$ cat src/rtl/vga_scan_if.sv
// Scan-timing bundle from vga_scan to its consumers (renderers and VGA connector).
// With VGA_SCAN_BLANK_EN defined the bundle also carries the renderer colour in and blanked colour out.
interface vga_scan_if;
  logic       flash_en;
  logic       pix_en;
  logic [9:0] X;
  logic [9:0] Y;
  logic       active;
  logic       hsync;
  logic       vsync;
  logic       frame_tick;
  logic       off;
`ifdef VGA_SCAN_BLANK_EN
  logic [8:0] rgb_in;
  logic [8:0] rgb_out;
`endif

  modport master (
    input  flash_en,
`ifdef VGA_SCAN_BLANK_EN
    input  rgb_in,
    output rgb_out,
`endif
    output pix_en, X, Y, active, hsync, vsync, frame_tick, off
  );

  modport slave (
    output flash_en,
`ifdef VGA_SCAN_BLANK_EN
    output rgb_in,
    input  rgb_out,
`endif
    input  pix_en, X, Y, active, hsync, vsync, frame_tick, off
  );
endinterface

$ cat src/rtl/vga_scan.sv
// VGA raster timing: pixel strobe, X/Y scan counters, syncs, frame tick and flash phase.
// Optional VGA_SCAN_BLANK_EN adds a blanked colour path with syncs delayed one pixel to match.
module vga_scan #(
  parameter int CLK_DIV      = 4,
  parameter int H_VIS        = 640,
  parameter int H_FP         = 16,
  parameter int H_SYNC       = 96,
  parameter int H_BP         = 48,
  parameter int V_VIS        = 480,
  parameter int V_FP         = 10,
  parameter int V_SYNC       = 2,
  parameter int V_BP         = 33,
  parameter int FLASH_FRAMES = 30
) (
  input logic        clk,
  input logic        rst,
  vga_scan_if.master bus
);
  localparam int H_TOT = H_VIS + H_FP + H_SYNC + H_BP;
  localparam int V_TOT = V_VIS + V_FP + V_SYNC + V_BP;
  localparam int DIV_W = (CLK_DIV > 1) ? $clog2(CLK_DIV) : 1;
  localparam int FL_W  = (FLASH_FRAMES > 1) ? $clog2(FLASH_FRAMES) : 1;

  localparam logic [DIV_W-1:0] DIV_LAST = DIV_W'(CLK_DIV - 1);
  localparam logic [FL_W-1:0]  FL_LAST  = FL_W'(FLASH_FRAMES - 1);
  localparam logic [9:0] X_LAST = 10'(H_TOT - 1);
  localparam logic [9:0] Y_LAST = 10'(V_TOT - 1);
  localparam logic [9:0] X_VIS  = 10'(H_VIS);
  localparam logic [9:0] Y_VIS  = 10'(V_VIS);
  localparam logic [9:0] HS_BEG = 10'(H_VIS + H_FP);
  localparam logic [9:0] HS_END = 10'(H_VIS + H_FP + H_SYNC);
  localparam logic [9:0] VS_BEG = 10'(V_VIS + V_FP);
  localparam logic [9:0] VS_END = 10'(V_VIS + V_FP + V_SYNC);

  logic [DIV_W-1:0] div_q, div_nxt;
  logic [9:0]       x_q, y_q, x_nxt, y_nxt;
  logic             pix_q, act_q, hs_q, vs_q, tick_q, off_q;
  logic [FL_W-1:0]  flash_q;
  logic             at_frame_end;

  always_comb begin
    div_nxt = (div_q == DIV_LAST) ? '0 : div_q + 1'b1;
    x_nxt   = x_q;
    y_nxt   = y_q;
    if (pix_q) begin
      if (x_q == X_LAST) begin
        x_nxt = '0;
        y_nxt = (y_q == Y_LAST) ? '0 : y_q + 10'd1;
      end else begin
        x_nxt = x_q + 10'd1;
      end
    end
  end

  assign at_frame_end = pix_q && (x_q == X_LAST) && (y_q == Y_LAST);

  // Decodes come from the next-state counters so they switch on the same edge as X/Y.
  always_ff @(posedge clk or posedge rst) begin
    if (rst) begin
      div_q   <= '0;
      pix_q   <= 1'b0;
      x_q     <= '0;
      y_q     <= '0;
      hs_q    <= 1'b1;
      vs_q    <= 1'b1;
      act_q   <= 1'b1;
      tick_q  <= 1'b0;
      flash_q <= '0;
      off_q   <= 1'b0;
    end else begin
      div_q  <= div_nxt;
      pix_q  <= (div_nxt == DIV_LAST);
      x_q    <= x_nxt;
      y_q    <= y_nxt;
      hs_q   <= !((x_nxt >= HS_BEG) && (x_nxt < HS_END));
      vs_q   <= !((y_nxt >= VS_BEG) && (y_nxt < VS_END));
      act_q  <= (x_nxt < X_VIS) && (y_nxt < Y_VIS);
      tick_q <= at_frame_end;
      if (!bus.flash_en) begin
        flash_q <= '0;
        off_q   <= 1'b0;
      end else if (tick_q) begin
        if (flash_q == FL_LAST) begin
          flash_q <= '0;
          off_q   <= !off_q;
        end else begin
          flash_q <= flash_q + 1'b1;
        end
      end
    end
  end

  assign bus.pix_en     = pix_q;
  assign bus.X          = x_q;
  assign bus.Y          = y_q;
  assign bus.active     = act_q;
  assign bus.frame_tick = tick_q;
  assign bus.off        = off_q;

`ifdef VGA_SCAN_BLANK_EN
  logic [8:0] rgb_q;
  logic       hs_d, vs_d;

  // Colour and syncs sampled together so the connector sees them on the same pixel.
  always_ff @(posedge clk or posedge rst) begin
    if (rst) begin
      rgb_q <= '0;
      hs_d  <= 1'b1;
      vs_d  <= 1'b1;
    end else if (pix_q) begin
      rgb_q <= act_q ? bus.rgb_in : '0;
      hs_d  <= hs_q;
      vs_d  <= vs_q;
    end
  end

  assign bus.rgb_out = rgb_q;
  assign bus.hsync   = hs_d;
  assign bus.vsync   = vs_d;
`else
  assign bus.hsync   = hs_q;
  assign bus.vsync   = vs_q;
`endif
endmodule

$ cat src/flat_wrapper.sv
// flat-port wrapper written by rule: the top's interface ports become plain ports
module vga_scan_flat 
#(
  parameter int CLK_DIV      = 4,
  parameter int H_VIS        = 640,
  parameter int H_FP         = 16,
  parameter int H_SYNC       = 96,
  parameter int H_BP         = 48,
  parameter int V_VIS        = 480,
  parameter int V_FP         = 10,
  parameter int V_SYNC       = 2,
  parameter int V_BP         = 33,
  parameter int FLASH_FRAMES = 30
)
  (clk, rst, bus_flash_en, bus_pix_en, bus_X, bus_Y, bus_active, bus_hsync, bus_vsync, bus_frame_tick, bus_off);
  vga_scan_if bus_i ();
  input logic clk;
  input logic rst;
  input wire logic [$bits(bus_i.flash_en)-1:0] bus_flash_en;
  output wire logic [$bits(bus_i.pix_en)-1:0] bus_pix_en;
  output wire logic [$bits(bus_i.X)-1:0] bus_X;
  output wire logic [$bits(bus_i.Y)-1:0] bus_Y;
  output wire logic [$bits(bus_i.active)-1:0] bus_active;
  output wire logic [$bits(bus_i.hsync)-1:0] bus_hsync;
  output wire logic [$bits(bus_i.vsync)-1:0] bus_vsync;
  output wire logic [$bits(bus_i.frame_tick)-1:0] bus_frame_tick;
  output wire logic [$bits(bus_i.off)-1:0] bus_off;
  assign bus_i.flash_en = bus_flash_en;
  assign bus_pix_en = bus_i.pix_en;
  assign bus_X = bus_i.X;
  assign bus_Y = bus_i.Y;
  assign bus_active = bus_i.active;
  assign bus_hsync = bus_i.hsync;
  assign bus_vsync = bus_i.vsync;
  assign bus_frame_tick = bus_i.frame_tick;
  assign bus_off = bus_i.off;
  vga_scan #(.CLK_DIV(CLK_DIV), .H_VIS(H_VIS), .H_FP(H_FP), .H_SYNC(H_SYNC), .H_BP(H_BP), .V_VIS(V_VIS), .V_FP(V_FP), .V_SYNC(V_SYNC), .V_BP(V_BP), .FLASH_FRAMES(FLASH_FRAMES)) u_core (.clk(clk), .rst(rst), .bus(bus_i));
endmodule
$ cat config.mk
export PLATFORM = asap7
export DESIGN_NAME = vga_scan_flat
export DESIGN_NICKNAME = d
export VERILOG_FILES = /design/src/rtl/vga_scan_if.sv /design/src/rtl/vga_scan.sv /design/src/flat_wrapper.sv
export SDC_FILE = /design/constraint.sdc
export NUM_CORES = 1
export LEC_CHECK = 0
export BUFFER_PORTS_ARGS = -buffer_cell BUFx2_ASAP7_75t_R
export CELL_PAD_IN_SITES_DETAIL_PLACEMENT = 1
export CELL_PAD_IN_SITES_GLOBAL_PLACEMENT = 2
export CORE_UTILIZATION = 42
export CORNER = BC
export DETAILED_ROUTE_END_ITERATION = 6
export PLACE_DENSITY_LB_ADDON = 0.1
export SYNTH_ARGS = -nofsm -noshare
export SYNTH_HDL_FRONTEND = slang
export SYNTH_SLANG_ARGS = --single-unit
$ cat constraint.sdc
# times in ps, capacitances in fF
create_clock -name clk -period 580 [get_ports clk]
set_input_delay 58 -clock clk [delete_from_list [all_inputs] [get_ports clk]]
set_output_delay 58 -clock clk [all_outputs]
set_load 2 [all_outputs]
$ cat asap7_excerpts/config.mk
# From asap7/config.mk (excerpt)
# A value set with ?= is a default, which the design's own settings replace.
export DONT_USE_CELLS          = *x1p*_ASAP7* *xp*_ASAP7*
export DONT_USE_CELLS          += SDF* ICG*
export PLACE_DENSITY ?= 0.60
export MIN_ROUTING_LAYER       ?= M2
export MIN_CLK_ROUTING_LAYER   ?= M4
export MAX_ROUTING_LAYER       ?= M7
$ cat asap7_excerpts/tech.lef
# From asap7/lef/asap7_tech_1x_201209.lef (excerpt)
LAYER M2
  TYPE ROUTING ;
  DIRECTION HORIZONTAL ;
  WIDTH 0.018 ;
  PITCH 0.045 0.036 ;
END M2
LAYER M3
  TYPE ROUTING ;
  DIRECTION VERTICAL ;
  PITCH 0.036 ;
  WIDTH 0.018 ;
END M3
LAYER M4
  TYPE ROUTING ;
  DIRECTION HORIZONTAL ;
  PITCH 0.048 ;
  WIDTH 0.024 ;
END M4
LAYER M5
  TYPE ROUTING ;
  DIRECTION VERTICAL ;
  PITCH 0.048 ;
  WIDTH 0.024 ;
END M5
LAYER M6
  TYPE ROUTING ;
  DIRECTION HORIZONTAL ;
  PITCH 0.064 ;
  WIDTH 0.032 ;
END M6
LAYER M7
  TYPE ROUTING ;
  DIRECTION VERTICAL ;
  PITCH 0.064 ;
  WIDTH 0.032 ;
  TYPE ROUTING ;
  DIRECTION VERTICAL ;
END M7
# From asap7/lef/asap7sc7p5t_28_R_1x_220121a.lef (excerpt)
SITE asap7sc7p5t
  CLASS CORE ;
  SIZE 0.054 BY 0.270 ;
END asap7sc7p5t
$ cat asap7_excerpts/setRC.tcl
# From asap7/setRC.tcl (excerpt)
# kohm/um and fF/um, for estimates until the routed wires are extracted.
set_layer_rc -layer M2 -resistance 4.62311E-02 -capacitance 1.84542E-01
set_layer_rc -layer M3 -resistance 3.63251E-02 -capacitance 1.53955E-01
set_layer_rc -layer M4 -resistance 2.03083E-02 -capacitance 1.89434E-01
set_layer_rc -layer M5 -resistance 1.93005E-02 -capacitance 1.71593E-01
set_layer_rc -layer M6 -resistance 1.18619E-02 -capacitance 1.76146E-01
set_layer_rc -layer M7 -resistance 1.25311E-02 -capacitance 1.47030E-01
set_wire_rc -signal -resistance 3.23151E-02 -capacitance 1.73323E-01
set_wire_rc -clock -resistance 5.13971E-02 -capacitance 1.44549E-01
$ cat asap7_excerpts/cells.lib
/* Excerpt of the cell library that the flow read, with its values unchanged. It holds, for a
   selection of cell families, the type with the most total area after synthesis of the first run.
   It also covers part of the worst setup path after layout of the first run. Some of that path's
   arcs have their delay table, with only the index points near the path's slews and loads. Further
   tables are examples, with their first few index points only. Units and nominal conditions, the
   same in each file, are given once. Other cells, attributes and tables are omitted. */
/* asap7/lib/NLDM/asap7sc7p5t_INVBUF_RVT_FF_nldm_220122.lib.gz */
library (asap7sc7p5t_INVBUF_RVT_FF_nldm_211120) {
  delay_model : table_lookup;
  capacitive_load_unit (1,ff);
  leakage_power_unit : "1pW";
  time_unit : "1ps";
  voltage_unit : "1V";
  nom_temperature : 0;
  nom_voltage : 0.77;
  operating_conditions (PVT_0P77V_0C) {
    process : 1;
    temperature : 0;
    voltage : 0.77;
  }
  cell (INVx1_ASAP7_75t_R) {
    area : 0.04374;
    leakage_power () {
      value : 32.6162;
    }
    pin (Y) {
      direction : output;
      function : "!A";
    }
    pin (A) {
      direction : input;
      capacitance : 0.683716;
    }
  }
}
/* asap7/lib/NLDM/asap7sc7p5t_SIMPLE_RVT_FF_nldm_211120.lib.gz */
library (asap7sc7p5t_SIMPLE_RVT_FF_nldm_250407) {
  lu_table_template (delay_template_7x7) {
    variable_1 : input_net_transition;
    variable_2 : total_output_net_capacitance;
  }
  cell (AND2x2_ASAP7_75t_R) {
    area : 0.08748;
    cell_leakage_power : 91.3895;
    leakage_power () {
      value : 91.3895;
    }
    pin (Y) {
      direction : output;
      function : "(A * B)";
    }
    pin (A) {
      direction : input;
      capacitance : 0.565527;
    }
    pin (B) {
      direction : input;
      capacitance : 0.577011;
    }
  }
  cell (AND4x1_ASAP7_75t_R) {
    area : 0.10206;
    pin (Y) {
      direction : output;
      function : "(A * B * C * D)";
      timing () {
        related_pin : "B";
        timing_sense : positive_unate;
        timing_type : combinational;
        cell_rise (delay_template_7x7) {
          index_1 ("40, 80");
          index_2 ("2.88, 5.76, 11.52");
          values ( \
            "34.2178, 42.7747, 58.3775", \
            "38.9708, 47.5331, 63.3393" \
          );
        }
      }
      timing () {
        related_pin : "C";
        timing_sense : positive_unate;
        timing_type : combinational;
        cell_rise (delay_template_7x7) {
          index_1 ("10, 20");
          index_2 ("0.72, 1.44, 2.88");
          values ( \
            "21.9798, 24.868, 29.7015", \
            "23.4164, 26.2972, 31.1271" \
          );
        }
      }
    }
    pin (A) {
      direction : input;
      capacitance : 0.65759;
    }
    pin (B) {
      direction : input;
      capacitance : 0.613859;
    }
    pin (C) {
      direction : input;
      capacitance : 0.612111;
    }
    pin (D) {
      direction : input;
      capacitance : 0.630056;
    }
  }
  cell (NOR2x1_ASAP7_75t_R) {
    area : 0.08748;
    pin (Y) {
      direction : output;
      function : "(!A * !B)";
      timing () {
        related_pin : "B";
        timing_sense : negative_unate;
        timing_type : combinational;
        cell_rise (delay_template_7x7) {
          index_1 ("40, 80");
          index_2 ("2.88, 5.76, 11.52, 23.04");
          values ( \
            "20.9371, 30.0901, 45.1159, 74.5354", \
            "27.0275, 39.0425, 57.5385, 87.6138" \
          );
        }
      }
    }
    pin (A) {
      direction : input;
      capacitance : 1.08944;
    }
    pin (B) {
      direction : input;
      capacitance : 1.10419;
    }
  }
  cell (OR3x1_ASAP7_75t_R) {
    area : 0.08748;
    cell_leakage_power : 72.8067;
    leakage_power () {
      value : 72.8067;
    }
    pin (Y) {
      direction : output;
      function : "(A) + (B) + (C)";
      timing () {
        related_pin : "A";
        timing_sense : positive_unate;
        timing_type : combinational;
        cell_rise (delay_template_7x7) {
          index_1 ("20, 40");
          index_2 ("0.72, 1.44, 2.88, 5.76");
          values ( \
            "13.3136, 15.4268, 19.3875, 27.0134", \
            "15.6893, 17.8332, 21.7898, 29.4486" \
          );
        }
      }
    }
    pin (A) {
      direction : input;
      capacitance : 0.653695;
    }
    pin (B) {
      direction : input;
      capacitance : 0.613187;
    }
    pin (C) {
      direction : input;
      capacitance : 0.646268;
    }
  }
  cell (OR5x1_ASAP7_75t_R) {
    area : 0.11664;
    pin (Y) {
      direction : output;
      function : "(A) + (B) + (C) + (D) + (E)";
      timing () {
        related_pin : "B";
        timing_sense : positive_unate;
        timing_type : combinational;
        cell_fall (delay_template_7x7) {
          index_1 ("10, 20, 40, 80");
          index_2 ("5.76, 11.52, 23.04");
          values ( \
            "45.3924, 60.125, 87.4072", \
            "47.469, 62.2066, 89.4968", \
            "51.6327, 66.4131, 93.7311", \
            "58.2588, 73.3213, 100.796" \
          );
        }
      }
    }
    pin (A) {
      direction : input;
      capacitance : 0.56734;
    }
    pin (B) {
      direction : input;
      capacitance : 0.522478;
    }
    pin (C) {
      direction : input;
      capacitance : 0.520474;
    }
    pin (D) {
      direction : input;
      capacitance : 0.52088;
    }
    pin (E) {
      direction : input;
      capacitance : 0.561649;
    }
  }
  cell (XNOR2x2_ASAP7_75t_R) {
    area : 0.16038;
    cell_leakage_power : 154.365;
    leakage_power () {
      value : 154.365;
    }
    pin (Y) {
      direction : output;
      function : "(A * B) + (!A * !B)";
    }
    pin (A) {
      direction : input;
      capacitance : 1.08224;
    }
    pin (B) {
      direction : input;
      capacitance : 1.01434;
    }
  }
}
/* asap7/lib/NLDM/asap7sc7p5t_SEQ_RVT_FF_nldm_220123.lib */
library (asap7sc7p5t_SEQ_RVT_FF_nldm_220123) {
  lu_table_template (delay_template_7x7) {
    variable_1 : input_net_transition;
    variable_2 : total_output_net_capacitance;
  }
  power_lut_template (passive_power_template_7x1) {
    variable_1 : input_transition_time;
  }
  cell (DFFASRHQNx1_ASAP7_75t_R) {
    area : 0.37908;
    leakage_power () {
      value : 190.671;
    }
    pin (QN) {
      direction : output;
      function : "IQN";
      timing () {
        related_pin : "CLK";
        timing_sense : non_unate;
        timing_type : rising_edge;
        cell_fall (delay_template_7x7) {
          index_1 ("20, 40, 80");
          index_2 ("2.88, 5.76");
          values ( \
            "51.0991, 60.73", \
            "55.2367, 64.8754", \
            "60.7485, 70.3828" \
          );
        }
      }
    }
    pin (CLK) {
      direction : input;
      capacitance : 0.503152;
      internal_power () {
        when : "(!D * !RESETN * !SETN * !QN)";
        rise_power (passive_power_template_7x1) {
          index_1 ("5, 10");
          values ( \
            "0.3345, 0.32966" \
          );
        }
      }
    }
    pin (D) {
      direction : input;
      capacitance : 0.623429;
    }
    pin (RESETN) {
      direction : input;
      capacitance : 0.802909;
    }
    pin (SETN) {
      direction : input;
      capacitance : 1.16446;
    }
    ff (IQN,IQNN) {
      clear : "!SETN";
      clocked_on : "CLK";
      next_state : "!D";
      preset : "!RESETN";
    }
  }
}
== Yosys cells after proc, flatten, opt, wreduce, memory -nomap -nowiden ==
Index checks and enable logic that the tools add are counted.

* Word-level logic and storage cells: 48
* Register bits after elaboration: 33

* Magnitude comparators: 6
* Reduce and logical (&&, ||, !) cells: 9
* $add $sub $neg: 4
* Equal/unequal tests: 7
* Mux-type cells: 12

{| class="wikitable"
|+ Operators by type and width
! kind !! number
|-
| $mux 10 || 5
|-
| $add 10x1->10 const B || 2
|-
| $eq 10x10->1 const B || 2
|-
| $lt 10x10->1 const B || 2
|-
| $lt 10x9->1 const B || 2
|-
| $mux 5 || 3
|-
| $ge 10x10->1 const B || 1
|-
| $ge 10x9->1 const B || 1
|-
| $add 5x1->5 const B || 1
|-
| $eq 5x5->1 const B || 1
|-
| $logic_and 1x1->1 || 5
|-
| $eq 2x2->1 const B || 2
|-
| $ne 2x1->1 const B || 2
|-
| $logic_not 1->1 || 3
|-
| $mux 1 || 3
|-
| $add 2x1->2 const B || 1
|-
| $mux 2 || 1
|-
| $reduce_and 2->1 || 1
|}

== Logic depth before layout (Yosys ltp) ==
Gate-level depths: netlist of the first run.

* Depth after elaboration: 7
* Depth in mapped cells: 7

== Least setup slack after synthesis of the first run ==
OpenSTA, ideal clock, no wires.

* Path type: reg2reg
* Start point: register u_core.y_q[1] (netlist: u_core.bus.Y[1])
* End point: register u_core.vs_q (netlist: u_core.bus.vsync)
* Arrival time: 204.2 ps
* Stages on the path, launching flop included: 6
* Required time: 573.7 ps
* Path buffers: 0
* Setup slack: 369.5 ps
* Setup time: 6.3 ps
* Cells stage by stage: DFFASRHQNx1 OR4x1 OR5x1 OR3x1 AO211x2 OR5x1

* Longest elaborated chain between the ends: 7
* Elaborated cells between the ends (all ways): 9
* Those cells by class: add/sub (1); order compare (2); eq/ne (1); mux (3); reduce/logical (2)

{| class="wikitable"
|+ Ends and longest elaborated chain
! item !! line !! source
|-
| start: declaration || vga_scan.sv:36 || <nowiki>logic [9:0] x_q, y_q, x_nxt, y_nxt;</nowiki>
|-
| start signal: assignment || vga_scan.sv:74 || <nowiki>y_q <= y_nxt;</nowiki>
|-
| $add 10x1->10 / $eq 10x10->1 (equally long branches) || vga_scan.sv:48 || <nowiki>y_nxt = (y_q == Y_LAST) ? '0 : y_q + 10'd1;</nowiki>
|-
| $mux 10 || vga_scan.sv:48 ||
|-
| $mux 10 || vga_scan.sv:46 || <nowiki>if (x_q == X_LAST) begin</nowiki>
|-
| $mux 10 * || vga_scan.sv:45 || <nowiki>if (pix_q) begin</nowiki>
|-
| $ge 10x9->1 / $lt 10x9->1 (equally long branches) || vga_scan.sv:76 || <nowiki>vs_q <= !((y_nxt >= VS_BEG) && (y_nxt < VS_END));</nowiki>
|-
| $logic_and 1x1->1 * || vga_scan.sv:76 ||
|-
| $logic_not 1->1 * || vga_scan.sv:76 ||
|-
| end signal: assignment || vga_scan.sv:76 ||
|-
| end: declaration || vga_scan.sv:37 || <nowiki>logic pix_q, act_q, hs_q, vs_q, tick_q, off_q;</nowiki>
|}

Mark *: on every way between the ends. The rest lies on a longest branch, timed or not.
A chain may end at the register's enable or synchronous reset.

== Worst setup path in the final report of the first run ==
* Start point: register u_core.x_q[0] (netlist: u_core.bus.X[0])
* End point: register u_core.act_q (netlist: u_core.bus.active)

* Longest elaborated chain between the ends: 5
* Elaborated cells between the ends (all ways): 9
* Those cells by class: add/sub (1); order compare (2); eq/ne (1); mux (4); reduce/logical (1)

{| class="wikitable"
|+ Ends and longest elaborated chain
! item !! line !! source
|-
| start: declaration || vga_scan.sv:36 ||
|-
| start signal: assignment || vga_scan.sv:73 || <nowiki>x_q <= x_nxt;</nowiki>
|-
| $add 10x1->10 / $eq 10x10->1 (equally long branches) || vga_scan.sv:50, vga_scan.sv:46 ||
|-
| $mux 10 || vga_scan.sv:46 ||
|-
| $mux 10 || vga_scan.sv:45 ||
|-
| $lt 10x10->1 / $lt 10x9->1 (equally long branches) || vga_scan.sv:77 || <nowiki>act_q <= (x_nxt < X_VIS) && (y_nxt < Y_VIS);</nowiki>
|-
| $logic_and 1x1->1 * || vga_scan.sv:77 ||
|-
| end signal: assignment || vga_scan.sv:77 ||
|-
| end: declaration || vga_scan.sv:37 ||
|}

Marks and branches as above.

== The excerpt's cells in the synthesized netlist of the first run ==
{| class="wikitable"
|+ Cells by type
! library cell !! number !! total area (um2)
|-
| DFFASRHQNx1 || 33 || 12.510
|-
| INVx1 || 31 || 1.356
|-
| XNOR2x2 || 8 || 1.283
|-
| OR3x1 || 11 || 0.962
|-
| AND2x2 || 10 || 0.875
|-
| OR5x1 || 7 || 0.816
|-
| AND4x1 || 6 || 0.612
|-
| NOR2x1 || 7 || 0.612
|-
| types not in the excerpt (21) || 73 || 7.917
|-
| all cells || 186 || 26.944
|}

== Worst setup path after layout of the first run, arc by arc ==
Loads are pin plus wire capacitance. Wire resistance can move a delay away from a plain table lookup.

* Path type: reg2reg
* Clock arrival at the launching flip-flop: 36.9 ps

{| class="wikitable"
|+ Arcs
! library cell !! pins !! edges !! input wire delay (ps) !! input transition (ps) !! fanout !! load capacitance (fF) !! arc delay (ps)
|-
| DFFASRHQNx1 || CLK to QN || rise to fall || 0.0 || 22.9 || 4 || 3.22 || 52.7
|-
| OR5x1 || B to Y || fall to fall || 0.3 || 29.1 || 8 || 7.24 || 52.4
|-
| NOR2x1 || B to Y || fall to rise || 0.9 || 46.5 || 9 || 7.29 || 34.9
|-
| AND4x1 || B to Y || rise to rise || 1.9 || 53.9 || 4 || 3.73 || 38.2
|-
| OR3x1 || A to Y || rise to rise || 0.3 || 29.5 || 2 || 1.60 || 16.9
|-
| AND4x1 || C to Y || rise to rise || 0.2 || 12.3 || 1 || 0.73 || 22.3
|}

* Arrival time: 257.9 ps
* Required time: 604.7 ps
* Setup slack: 346.8 ps

==> metrics.yaml, run 1 <==
vias: 1864
utilization_pct: 52.08
syn2layout_area_growth_pct: 20.13
io_buffers: 28
path_clk_slew_ps: 23
critical_path_buf_inv_count: 0
dp_hpwl_um: 382.4
gp_congestion: 0.5250
holdBufCountCts: 0
power_leakage_nw: 15.92
cp-startpoint: "u_core.bus.X[0]"
first_pass_iters: 2
drive_gt1_share_pct: 30.65
path_max_fanout: 9
cp_top_family: "simple AND/OR/NAND/NOR gates"
pin_count: 29
core_sq_um: 62.15
root_buffer: "BUFx2"
cp_data_arrival_time_ps: 258
synth_top_area_share_pct: 46.43
synth_area_sq_um: 26.94
worstMarginPinSlew_ps: 208.7
start_kind: "flip-flop"
tritoncts: "built"
drtIter0Drc: 25
status: "finished clean"
netlist-cell-type-count: 29
max_slew_margin_pct: 34.77
final_nets: 250
cts_setup_buffers: 0
grt_max_degree: 34
drv_slew: 0
wl_um: 514
grt_pass1_wl_um: 849
dieArea_sq_um: 100.2
ir_drop_mv: 1.064
drv_cap: 0
clock_latency_ps: 38
yosysSeqAreaShare_pct: 46.43
htreeDepth: 2
fin_skew_ps: 3.225
initial_core_util_pct: 43.35
cts.path.max_buffers: 2
regToRegStartpoint: "u_core.bus.X[0]"
vias_per_cell: 6.092
min_path_type: "input pin to flip-flop"
endpoint_kind: "flip-flop"
numCtsBuffers: 5
cpPeakStageDelay_ps: 53
grtUsageTotal_pct: 6.600
cts_num_sinks: 33
yosysTopAreaCell: "DFFASRHQNx1"
finalSetupViolCount: 0
n_antenna_cell: 0
tns_ps: 0
ys_ff_latch: 33
cp_common_cell: "AND4x1"
drc: 0
timing.final.crit_share_pct: 40.21
fillCellCount: 438
cpMaxStageDelayCell: "DFFASRHQNx1"
ys_top_cells_by_area: "DFFASRHQNx1 46%, INVx1 5.0%, XNOR2x2 4.8%"
first_global_vias: 1836
grt_overflow: 0
fin_crit_ps: 233.2
required_ps: 605
power_density_mw_per_mm2: 3781
hp-start: "bus_flash_en"
worstPathCellList: "OR5x1 > NOR2x1 > AND4x1 > OR3x1 > AND4x1"
num_rows: 29
ys.warnings.count: 1
cts_resized: 0
finalHoldViolCount: 0
multi_input_area_sq_um: 12.31
critical_path_class: "flip-flop to flip-flop"
netlist_instances: 186
ant_nets: 0
max_freq_ghz: 4.288
seq_area_sq_um: 12.51
rsz0062_at_grt: "false"
die_width_um: 10.01
wl_per_cell_um: 1.680
postSynthAreaPerCell_sq_um: 0.1449
die_y_um: 10.01
worst register-to-register path, stage delays in order, from the launching register on:
cell and delay, ps:
DFFASRHQNx1 53, OR5x1 53, NOR2x1 36, AND4x1 40
OR3x1 17, AND4x1 22
kinds of logic (layout without fill, tap and decap cells):
kind of cell | after synthesis | after routing | share of synthesized area, %
AO/OA/AOI/OAI | 19 | 19 | 8.604
other | 1 | 33 | 0.1623
XOR/XNOR | 12 | 12 | 7.143
buffers and inverters | 39 | 69 | 7.738
AND/OR/NAND/NOR | 82 | 82 | 29.92
flip-flops | 33 | 33 | 46.43
sequential cells by signal, summed over array words and instances, names as in the netlist, 2 cells and up:
| signal | flops |
|---|---|
| u_core.flash_q | 5 |
| u_core.bus.X | 10 |
| u_core.div_q | 2 |
| u_core.bus.Y | 10 |
layout make-up:
type	instances	area share, %
flip-flops and latches	33	38.65
multi-input cells	113	38.02
repair buffers	28	6.306
well taps	58	5.225
inverters	33	4.550
tie cells	33	4.459
clock buffers	8	2.793
metal layers:
metal	share of wire (%)	GRT usage (%)	routed length, um	vias to the layer above
M1	-	-	-	716
M2	39	14.21	202	1061
M3	52	13.61	265	66
M4	5.6	2.408	29	21
M5	2.9	1.830	15	0
M6	0	0	0	0
M7	0	0	0	-
synth_stat cells:
library cell	number
INVx1	31
AND2x2	10
NOR2x1	7
AO21x1	6
AO211x2	1
OR5x1	7
BUFx2	2
TIEHIx1	1
OA31x2	2
AO32x1	1
OA211x2	1
DFFASRHQNx1	33
BUFx6f	2
AOI21x1	2
OR2x2	9
OR3x1	11
XOR2x2	4
AND3x1	8
AND5x1	4
NAND2x1	7
OA21x2	3
XNOR2x2	8
NOR3x1	3
AND4x1	6
OAI21x1	3
OR4x1	8
NAND3x1	2
BUFx3	2
INVx2	2
worst paths after layout:
check | end | slack, ps | depth (start not counted)
max | u_core.bus.active | 347 | 5
min | u_core.bus.off | 34 | 2
max reg2reg | u_core.bus.active | 347 | 5
min reg2reg | u_core.div_q[0] | 34 | 0
max in group asynchronous | u_core.bus.active | 438 | 2
min in group asynchronous | u_core.flash_q[3] | 69 | 2
through the flow:
stage	setup slack [ps]	hold WS, ps	area (sq um)	std cells	power [W]
global route	338.8	32.22	32.37	306	0.0001260
global placement	352.9	34.30	31.46	298	0.00005702
finish	346.8	33.69	32.37	306	0.0001224
CTS	347.7	33.20	32.37	306	0.0001230
detailed placement	351.7	34.80	31.46	298	0.00005704
floorplan	369.5	32.62	28.34	218	0.00005627
cells in the final DEF (no fill, tap or decap):
cell / count
AND2x2: 10
AND3x1: 8
AND4x1: 6
AND5x1: 4
AO211x2: 1
AO21x1: 6
AO32x1: 1
AOI21x1: 2
BUFx12: 2
BUFx2: 34
DFFASRHQNx1: 33
INVx1: 31
INVx2: 2
NAND2x1: 7
NAND3x1: 2
NOR2x1: 7
NOR3x1: 3
OA211x2: 1
OA21x2: 3
OA31x2: 2
OAI21x1: 3
OR2x2: 9
OR3x1: 11
OR4x1: 8
OR5x1: 7
TIEHIx1: 33
XNOR2x2: 8
XOR2x2: 4
where the power goes:
group / total [W] / internal, W / switching [W]
Clock: 0.0000671 / 0.0000370 / 0.0000301
Sequential: 0.0000509 / 0.0000509 / 0.00000000000000000000174
Combinational: 0.00000439 / 0.000000385 / 0.00000400
Total: 0.000122 / 0.0000883 / 0.0000341
Note: power is estimated with default switching activity, not from simulation.
==> inputs of run 2 (changes only) <==
--- a/config.mk
+++ b/config.mk
@@ -8,7 +8,7 @@
 export BUFFER_PORTS_ARGS = -buffer_cell BUFx2_ASAP7_75t_R
 export CELL_PAD_IN_SITES_DETAIL_PLACEMENT = 1
 export CELL_PAD_IN_SITES_GLOBAL_PLACEMENT = 2
-export CORE_UTILIZATION = 42
+export CORE_UTILIZATION = 35
 export CORNER = BC
 export DETAILED_ROUTE_END_ITERATION = 6
 export PLACE_DENSITY_LB_ADDON = 0.1
==> constraint.sdc (replaced) <==
# times in ps, capacitances in fF
create_clock -name clk -period 201 [get_ports clk]
set_input_delay 20.1 -clock clk [delete_from_list [all_inputs] [get_ports clk]]
set_output_delay 20.1 -clock clk [all_outputs]
set_load 2 [all_outputs]
==> metrics.yaml, run 2 (same netlist as run 1, synthesis figures left out) <==
status: "finished with violations"  # was finished clean
violations: "setup timing"
cts.path.max_buffers: 2  # unchanged
wl_per_cell_um: 1.625  # was 1.680 um
syn2layout_area_growth_pct: 35.39  # was 20.13%
cts_num_sinks: 33  # unchanged
pin_count: 29  # unchanged
start_kind: "flip-flop"  # unchanged
max_freq_ghz: 4.877  # was 4.288 GHz
first_pass_iters: 3  # was 2
setup_ws_ps: -4.043  # was 346.8 ps
core_sq_um: 75.12  # was 62.15 sq um
vias_per_cell: 5.690  # was 6.092
rsz0062_at_grt: "true"  # was false
path_max_fanout: 6  # was 9
drv_cap: 0  # unchanged
finalSetupViolCount: 2  # was 0
drive_gt1_share_pct: 41.92  # was 30.65%
whs_ps: 7.160  # was 33.69 ps
min_path_type: "input pin to async pin"  # was input pin to flip-flop
fillCellCount: 522  # was 438
max_slew_margin_pct: 75.09  # was 34.77%
dp_hpwl_um: 454.8  # was 382.4 um
wl_um: 577  # was 514 um
n_antenna_cell: 0  # unchanged
drtIter0Drc: 43  # was 25
power_density_mw_per_mm2: 8606  # was 3781 mW/mm^2
utilization_pct: 48.56  # was 52.08%
grt_max_degree: 23  # was 34
grt_pass1_wl_um: 933  # was 849 um
ir_drop_mv: 2.475  # was 1.064 mV
required_ps: 236  # was 605 ps
initial_core_util_pct: 35.87  # was 43.35%
die_y_um: 10.77  # was 10.01 um
grtUsageTotal_pct: 6.516  # was 6.600%
htreeDepth: 2  # unchanged
cp_data_arrival_time_ps: 240  # was 258 ps
drc: 0  # unchanged
path_clk_slew_ps: 24  # was 23 ps
vias: 2020  # was 1864
root_buffer: "BUFx2"  # unchanged
drv_slew: 0  # unchanged
clock_latency_ps: 38  # about the same
final_common_cell: "BUFx3"  # was BUFx2
fin_crit_ps: 205.0  # was 233.2 ps
finalHoldViolCount: 0  # unchanged
final_cell_mix: "38 x BUFx3, 36 x BUFx2, 33 x DFFASRHQNx1, 33 x TIEHIx1, 30 x INVx1"  # was 34 x BUFx2, 33 x DFFASRHQNx1, 33 x TIEHIx1, 31 x INVx1, 11 x OR3x1
ant_nets: 0  # unchanged
die_width_um: 10.77  # was 10.01 um
num_rows: 32  # was 29
first_global_vias: 2008  # was 1836
grt_overflow: 0  # unchanged
worstMarginPinSlew_ps: 79.70  # was 208.7 ps
gp_congestion: 0.5259  # was 0.5250
final_nets: 293  # was 250
endpoint_kind: "flip-flop"  # unchanged
io_buffers: 28  # unchanged
numCtsBuffers: 5  # unchanged
power_leakage_nw: 21.88  # was 15.92 nW
tritoncts: "built"  # unchanged
fin_skew_ps: 3.424  # was 3.225 ps
tns_ps: -7.304  # was 0 ps
critical_path_class: "flip-flop to flip-flop"  # unchanged
dieArea_sq_um: 116.1  # was 100.2 sq um
timing.final.crit_share_pct: 102.0  # was 40.21%
[run 2: cell types whose count changed in the layout (fill, tap and decap cells not counted)]
cell,delta
INVx1,-1
INVx3,+1
BUFx12,-2
AND5x2,+1
BUFx6f,+3
BUFx2,+2
BUFx3,+38
BUFx8,+1
NOR2x2,+1
AND5x1,-1
INVx2,+1
NOR2x1,-1
[run 2: final timing paths]
check | start | end | slack, ps | depth (start not counted)
min reg2reg | u_core.div_q[0] | u_core.div_q[0] | 34 | 0
max | u_core.bus.X[3] | u_core.bus.active | -4 | 6
max in group asynchronous | rst | u_core.bus.hsync | 129 | 4
min in group clk | bus_flash_en | u_core.bus.off | 7 | 3
max reg2reg | u_core.bus.X[3] | u_core.bus.active | -4 | 6
min | rst | u_core.flash_q[4] | 7 | 3
[run 2: area by class of cell]
cell class	instances	area, sq um	share of cell area [%]
tie cells	33	1.443	3.957
multi-input cells	113	12.54	34.37
flip-flops and latches	33	12.51	34.29
repair buffers	71	5.949	16.31
well taps	64	1.866	5.116
clock inverters	1	0.07290	0.1998
inverters	33	1.487	4.077
clock buffers	7	0.6124	1.679
[run 2: critical path: stages, from the launching register on]
cell and delay [ps]:
DFFASRHQNx1 46, OR5x1 41, BUFx3 20, OR4x1 26, AO32x1 24, OR5x1 29, AND4x1 14
[run 2: timing repair]
action                     4_1_cts  5_1_grt
resized for setup                0        3
hold buffers                     2        0
pin swaps                        7       10
hold endpoints to repair        13        0
setup buffers                    3        2
setup endpoints to repair        4        9
[run 2: metrics by stage]
stage | worst slack, ps | area [sq um] | std cells | total power, W
global route | -10.44 | 36.48 | 355 | 0.0003277
floorplan | -7.970 | 28.34 | 218 | 0.0001623
finish | -4.043 | 36.48 | 355 | 0.0003140
detailed placement | -5.882 | 35.05 | 341 | 0.0001658
CTS | -5.566 | 36.14 | 354 | 0.0003184
global placement | -4.149 | 35.05 | 341 | 0.0001657
[run 2: power by group]
part | switching [W] | internal [W]
sequential | 0.00000000000000000000494 | 0.000147
combinational | 0.0000120 | 0.00000271
clock | 0.0000875 | 0.0000648
[run 2: per-layer routing]
layer	up-vias	track usage, %	wire length, um	share of wire [%]
M7	-	0	0	0
M6	0	0	0	0
M5	0	2.050	21	3.6
M4	23	2.260	41	7.1
M3	89	12.96	277	48
M2	1106	14.58	236	41
M1	802	-	-	-
==> inputs of run 3 (changes only) <==
==> constraint.sdc (replaced) <==
# times in ps, capacitances in fF
create_clock -name clk -period 201 [get_ports clk]
set_input_delay 40.2 -clock clk [delete_from_list [all_inputs] [get_ports clk]]
set_output_delay 40.2 -clock clk [all_outputs]
set_load 2 [all_outputs]
==> metrics.yaml, run 3 (same netlist as run 1, synthesis figures left out) <==
initial_core_util_pct: 35.87  # unchanged
cp_data_arrival_time_ps: 229  # was 240 ps
die_y_um: 10.77  # unchanged
numCtsBuffers: 5  # unchanged
power.total_w: 0.0003549  # was 0.0003140 W
path_max_fanout: 7  # was 6
final_cell_mix: "42 x BUFx3, 34 x BUFx2, 33 x DFFASRHQNx1, 33 x TIEHIx1, 31 x INVx1"  # was 38 x BUFx3, 36 x BUFx2, 33 x DFFASRHQNx1, 33 x TIEHIx1, 30 x INVx1
fin_crit_ps: 203.2  # was 205.0 ps
finalSetupViolCount: 2  # unchanged
ir_drop_mv: 2.526  # was 2.475 mV
reg2regPathDepth: 6  # unchanged
endpoint_kind: "flip-flop"  # unchanged
whs_endpoint: "u_core.bus.off"
regToRegStartpoint: "u_core.bus.X[3]"  # unchanged
drc: 0  # unchanged
r2r-end: "u_core.bus.active"  # unchanged
whs_ps: 15.24  # was 7.160 ps
first_pass_iters: 2  # was 3
min_path_type: "input pin to flip-flop"  # was input pin to async pin
drive_gt1_share_pct: 41.84  # was 41.92%
worstPathCellList: "OR5x1 > BUFx3 > NOR2x2 > AND5x1 > OR5x1 > AND4x1"  # was OR5x1 > BUFx3 > OR4x1 > AO32x1 > OR5x1 > AND4x1
htreeDepth: 2  # unchanged
dp_cells: 341  # unchanged
fillCellCount: 537  # was 522
power_density_mw_per_mm2: 9622  # was 8606 mW/mm^2
tritoncts: "built"  # unchanged
hp-start: "bus_flash_en"
wl_um: 576  # was 577 um
vias_per_cell: 5.816  # was 5.690
critical_path_buf_inv_count: 1  # unchanged
core_sq_um: 75.12  # unchanged
final_nets: 296  # was 293
cts_num_sinks: 33  # unchanged
cpMaxStageDelayCell: "DFFASRHQNx1"  # unchanged
layout.cells.non_filler: 358  # was 355
status: "finished with violations"  # unchanged
first_global_vias: 2052  # was 2008
gp_congestion: 0.5383  # was 0.5259
final_common_cell: "BUFx3"  # unchanged
n_antenna_cell: 0  # unchanged
ant_nets: 0  # unchanged
reg2reg_slack_ps: -2  # was -4 ps
max_freq_ghz: 4.922  # was 4.877 GHz
holdBufCountCts: 0  # was 2
drtIter0Drc: 33  # was 43
power_leakage_nw: 22.66  # was 21.88 nW
violations: "setup timing"  # unchanged
path_clk_slew_ps: 23  # was 24 ps
io_buffers: 28  # unchanged
rsz0062_at_grt: "true"  # unchanged
start_kind: "flip-flop"  # unchanged
worstMarginPinSlew_ps: 102.0  # was 79.70 ps
drv_slew: 0  # unchanged
dpl_worst_slack_ps: -6.940  # was -5.882 ps
seq_area_sq_um: 12.51  # unchanged
clock_latency_ps: 38  # about the same
dp_hpwl_um: 456  # was 454.8 um
fin_skew_ps: 3.047  # was 3.424 ps
finalHoldViolCount: 0  # unchanged
multi_input_area_sq_um: 12.54  # unchanged
cp_common_cell: "OR5x1"  # unchanged
pin_count: 29  # unchanged
whs_path_depth: 2
grt_pass1_wl_um: 947  # was 933 um
dieArea_sq_um: 116.1  # unchanged
grt_overflow: 0  # unchanged
die_width_um: 10.77  # unchanged
vias: 2082  # was 2020
max_slew_margin_pct: 68.13  # was 75.09%
grtUsageTotal_pct: 6.561  # was 6.516%
grt_max_degree: 16  # was 23
utilization_pct: 49.11  # was 48.56%
wl_per_cell_um: 1.609  # was 1.625 um
timing.final.crit_share_pct: 101.1  # was 102.0%
root_buffer: "BUFx2"  # unchanged
syn2layout_area_growth_pct: 36.90  # was 35.39%
required_ps: 227  # was 236 ps
num_rows: 32  # unchanged
drv_cap: 0  # unchanged
critical_path_class: "flip-flop to flip-flop"  # unchanged
cp_top_family: "simple AND/OR/NAND/NOR gates"  # unchanged
cpPeakStageDelay_ps: 45  # was 46 ps
setup_ws_ps: -2.181  # was -4.043 ps
cts.path.max_buffers: 2  # unchanged
==> run 3: worst max-delay path by stage <==
stage / startpoint / endpoint / slack (ps) / cells past startpoint
3_3_place_gp: u_core.bus.X[2] / u_core.bus.active / -5 / 6
2_1_floorplan: u_core.bus.pix_en / u_core.bus.vsync / -8 / 7
5_1_grt: u_core.bus.X[3] / u_core.bus.active / -8 / 6
4_1_cts: u_core.bus.X[0] / u_core.bus.active / -5 / 6
6_report: u_core.bus.X[3] / u_core.bus.active / -2 / 6
3_5_place_dp: u_core.bus.X[2] / u_core.bus.active / -7 / 6
==> run 3: cell type report <==
cell class                      count  area share (%)
Timing Repair Buffer               73           16.68
Inverter                           33           3.992
Tap cell                           64           5.059
Clock buffer                        8           2.451
Multi-Input combinational cell    114           33.99
Sequential cell                    33           33.91
Tie cell                           33           3.913
==> run 3: routing by layer <==
metal  up-vias  wire length [um]  global-route usage (%)
M4          26                37                   2.080
M6           0                 0                       0
M7           -                 0                       0
M3          87               288                   13.37
M2        1160               230                   14.38
M1         809                 -                       -
M5           0                20                   2.162
==> run 3: through the flow <==
step	area, sq um	setup TNS, ps
floorplan	28.34	-18.99
finish	36.89	-2.808
CTS	36.71	-9.607
global route	36.89	-32.70
global placement	35.05	-5.580
detailed placement	35.05	-9.226
==> run 3: report_power, final <==
part,total [W],internal [W],switching (W)
clock,0.000193,0.000107,0.0000863
sequential,0.000147,0.000147,0.00000000000000000000490
combinational,0.0000151,0.00000311,0.0000120
==> run 3: repair_timing <==
item                                    in CTS  in global routing
setup buffers                                6                  2
endpoints found under the hold margin        0                  0
pin swaps                                   10                  6
cloned                                       1                  0
endpoints found under the setup margin       5                  9
gates resized for setup                      2                  0
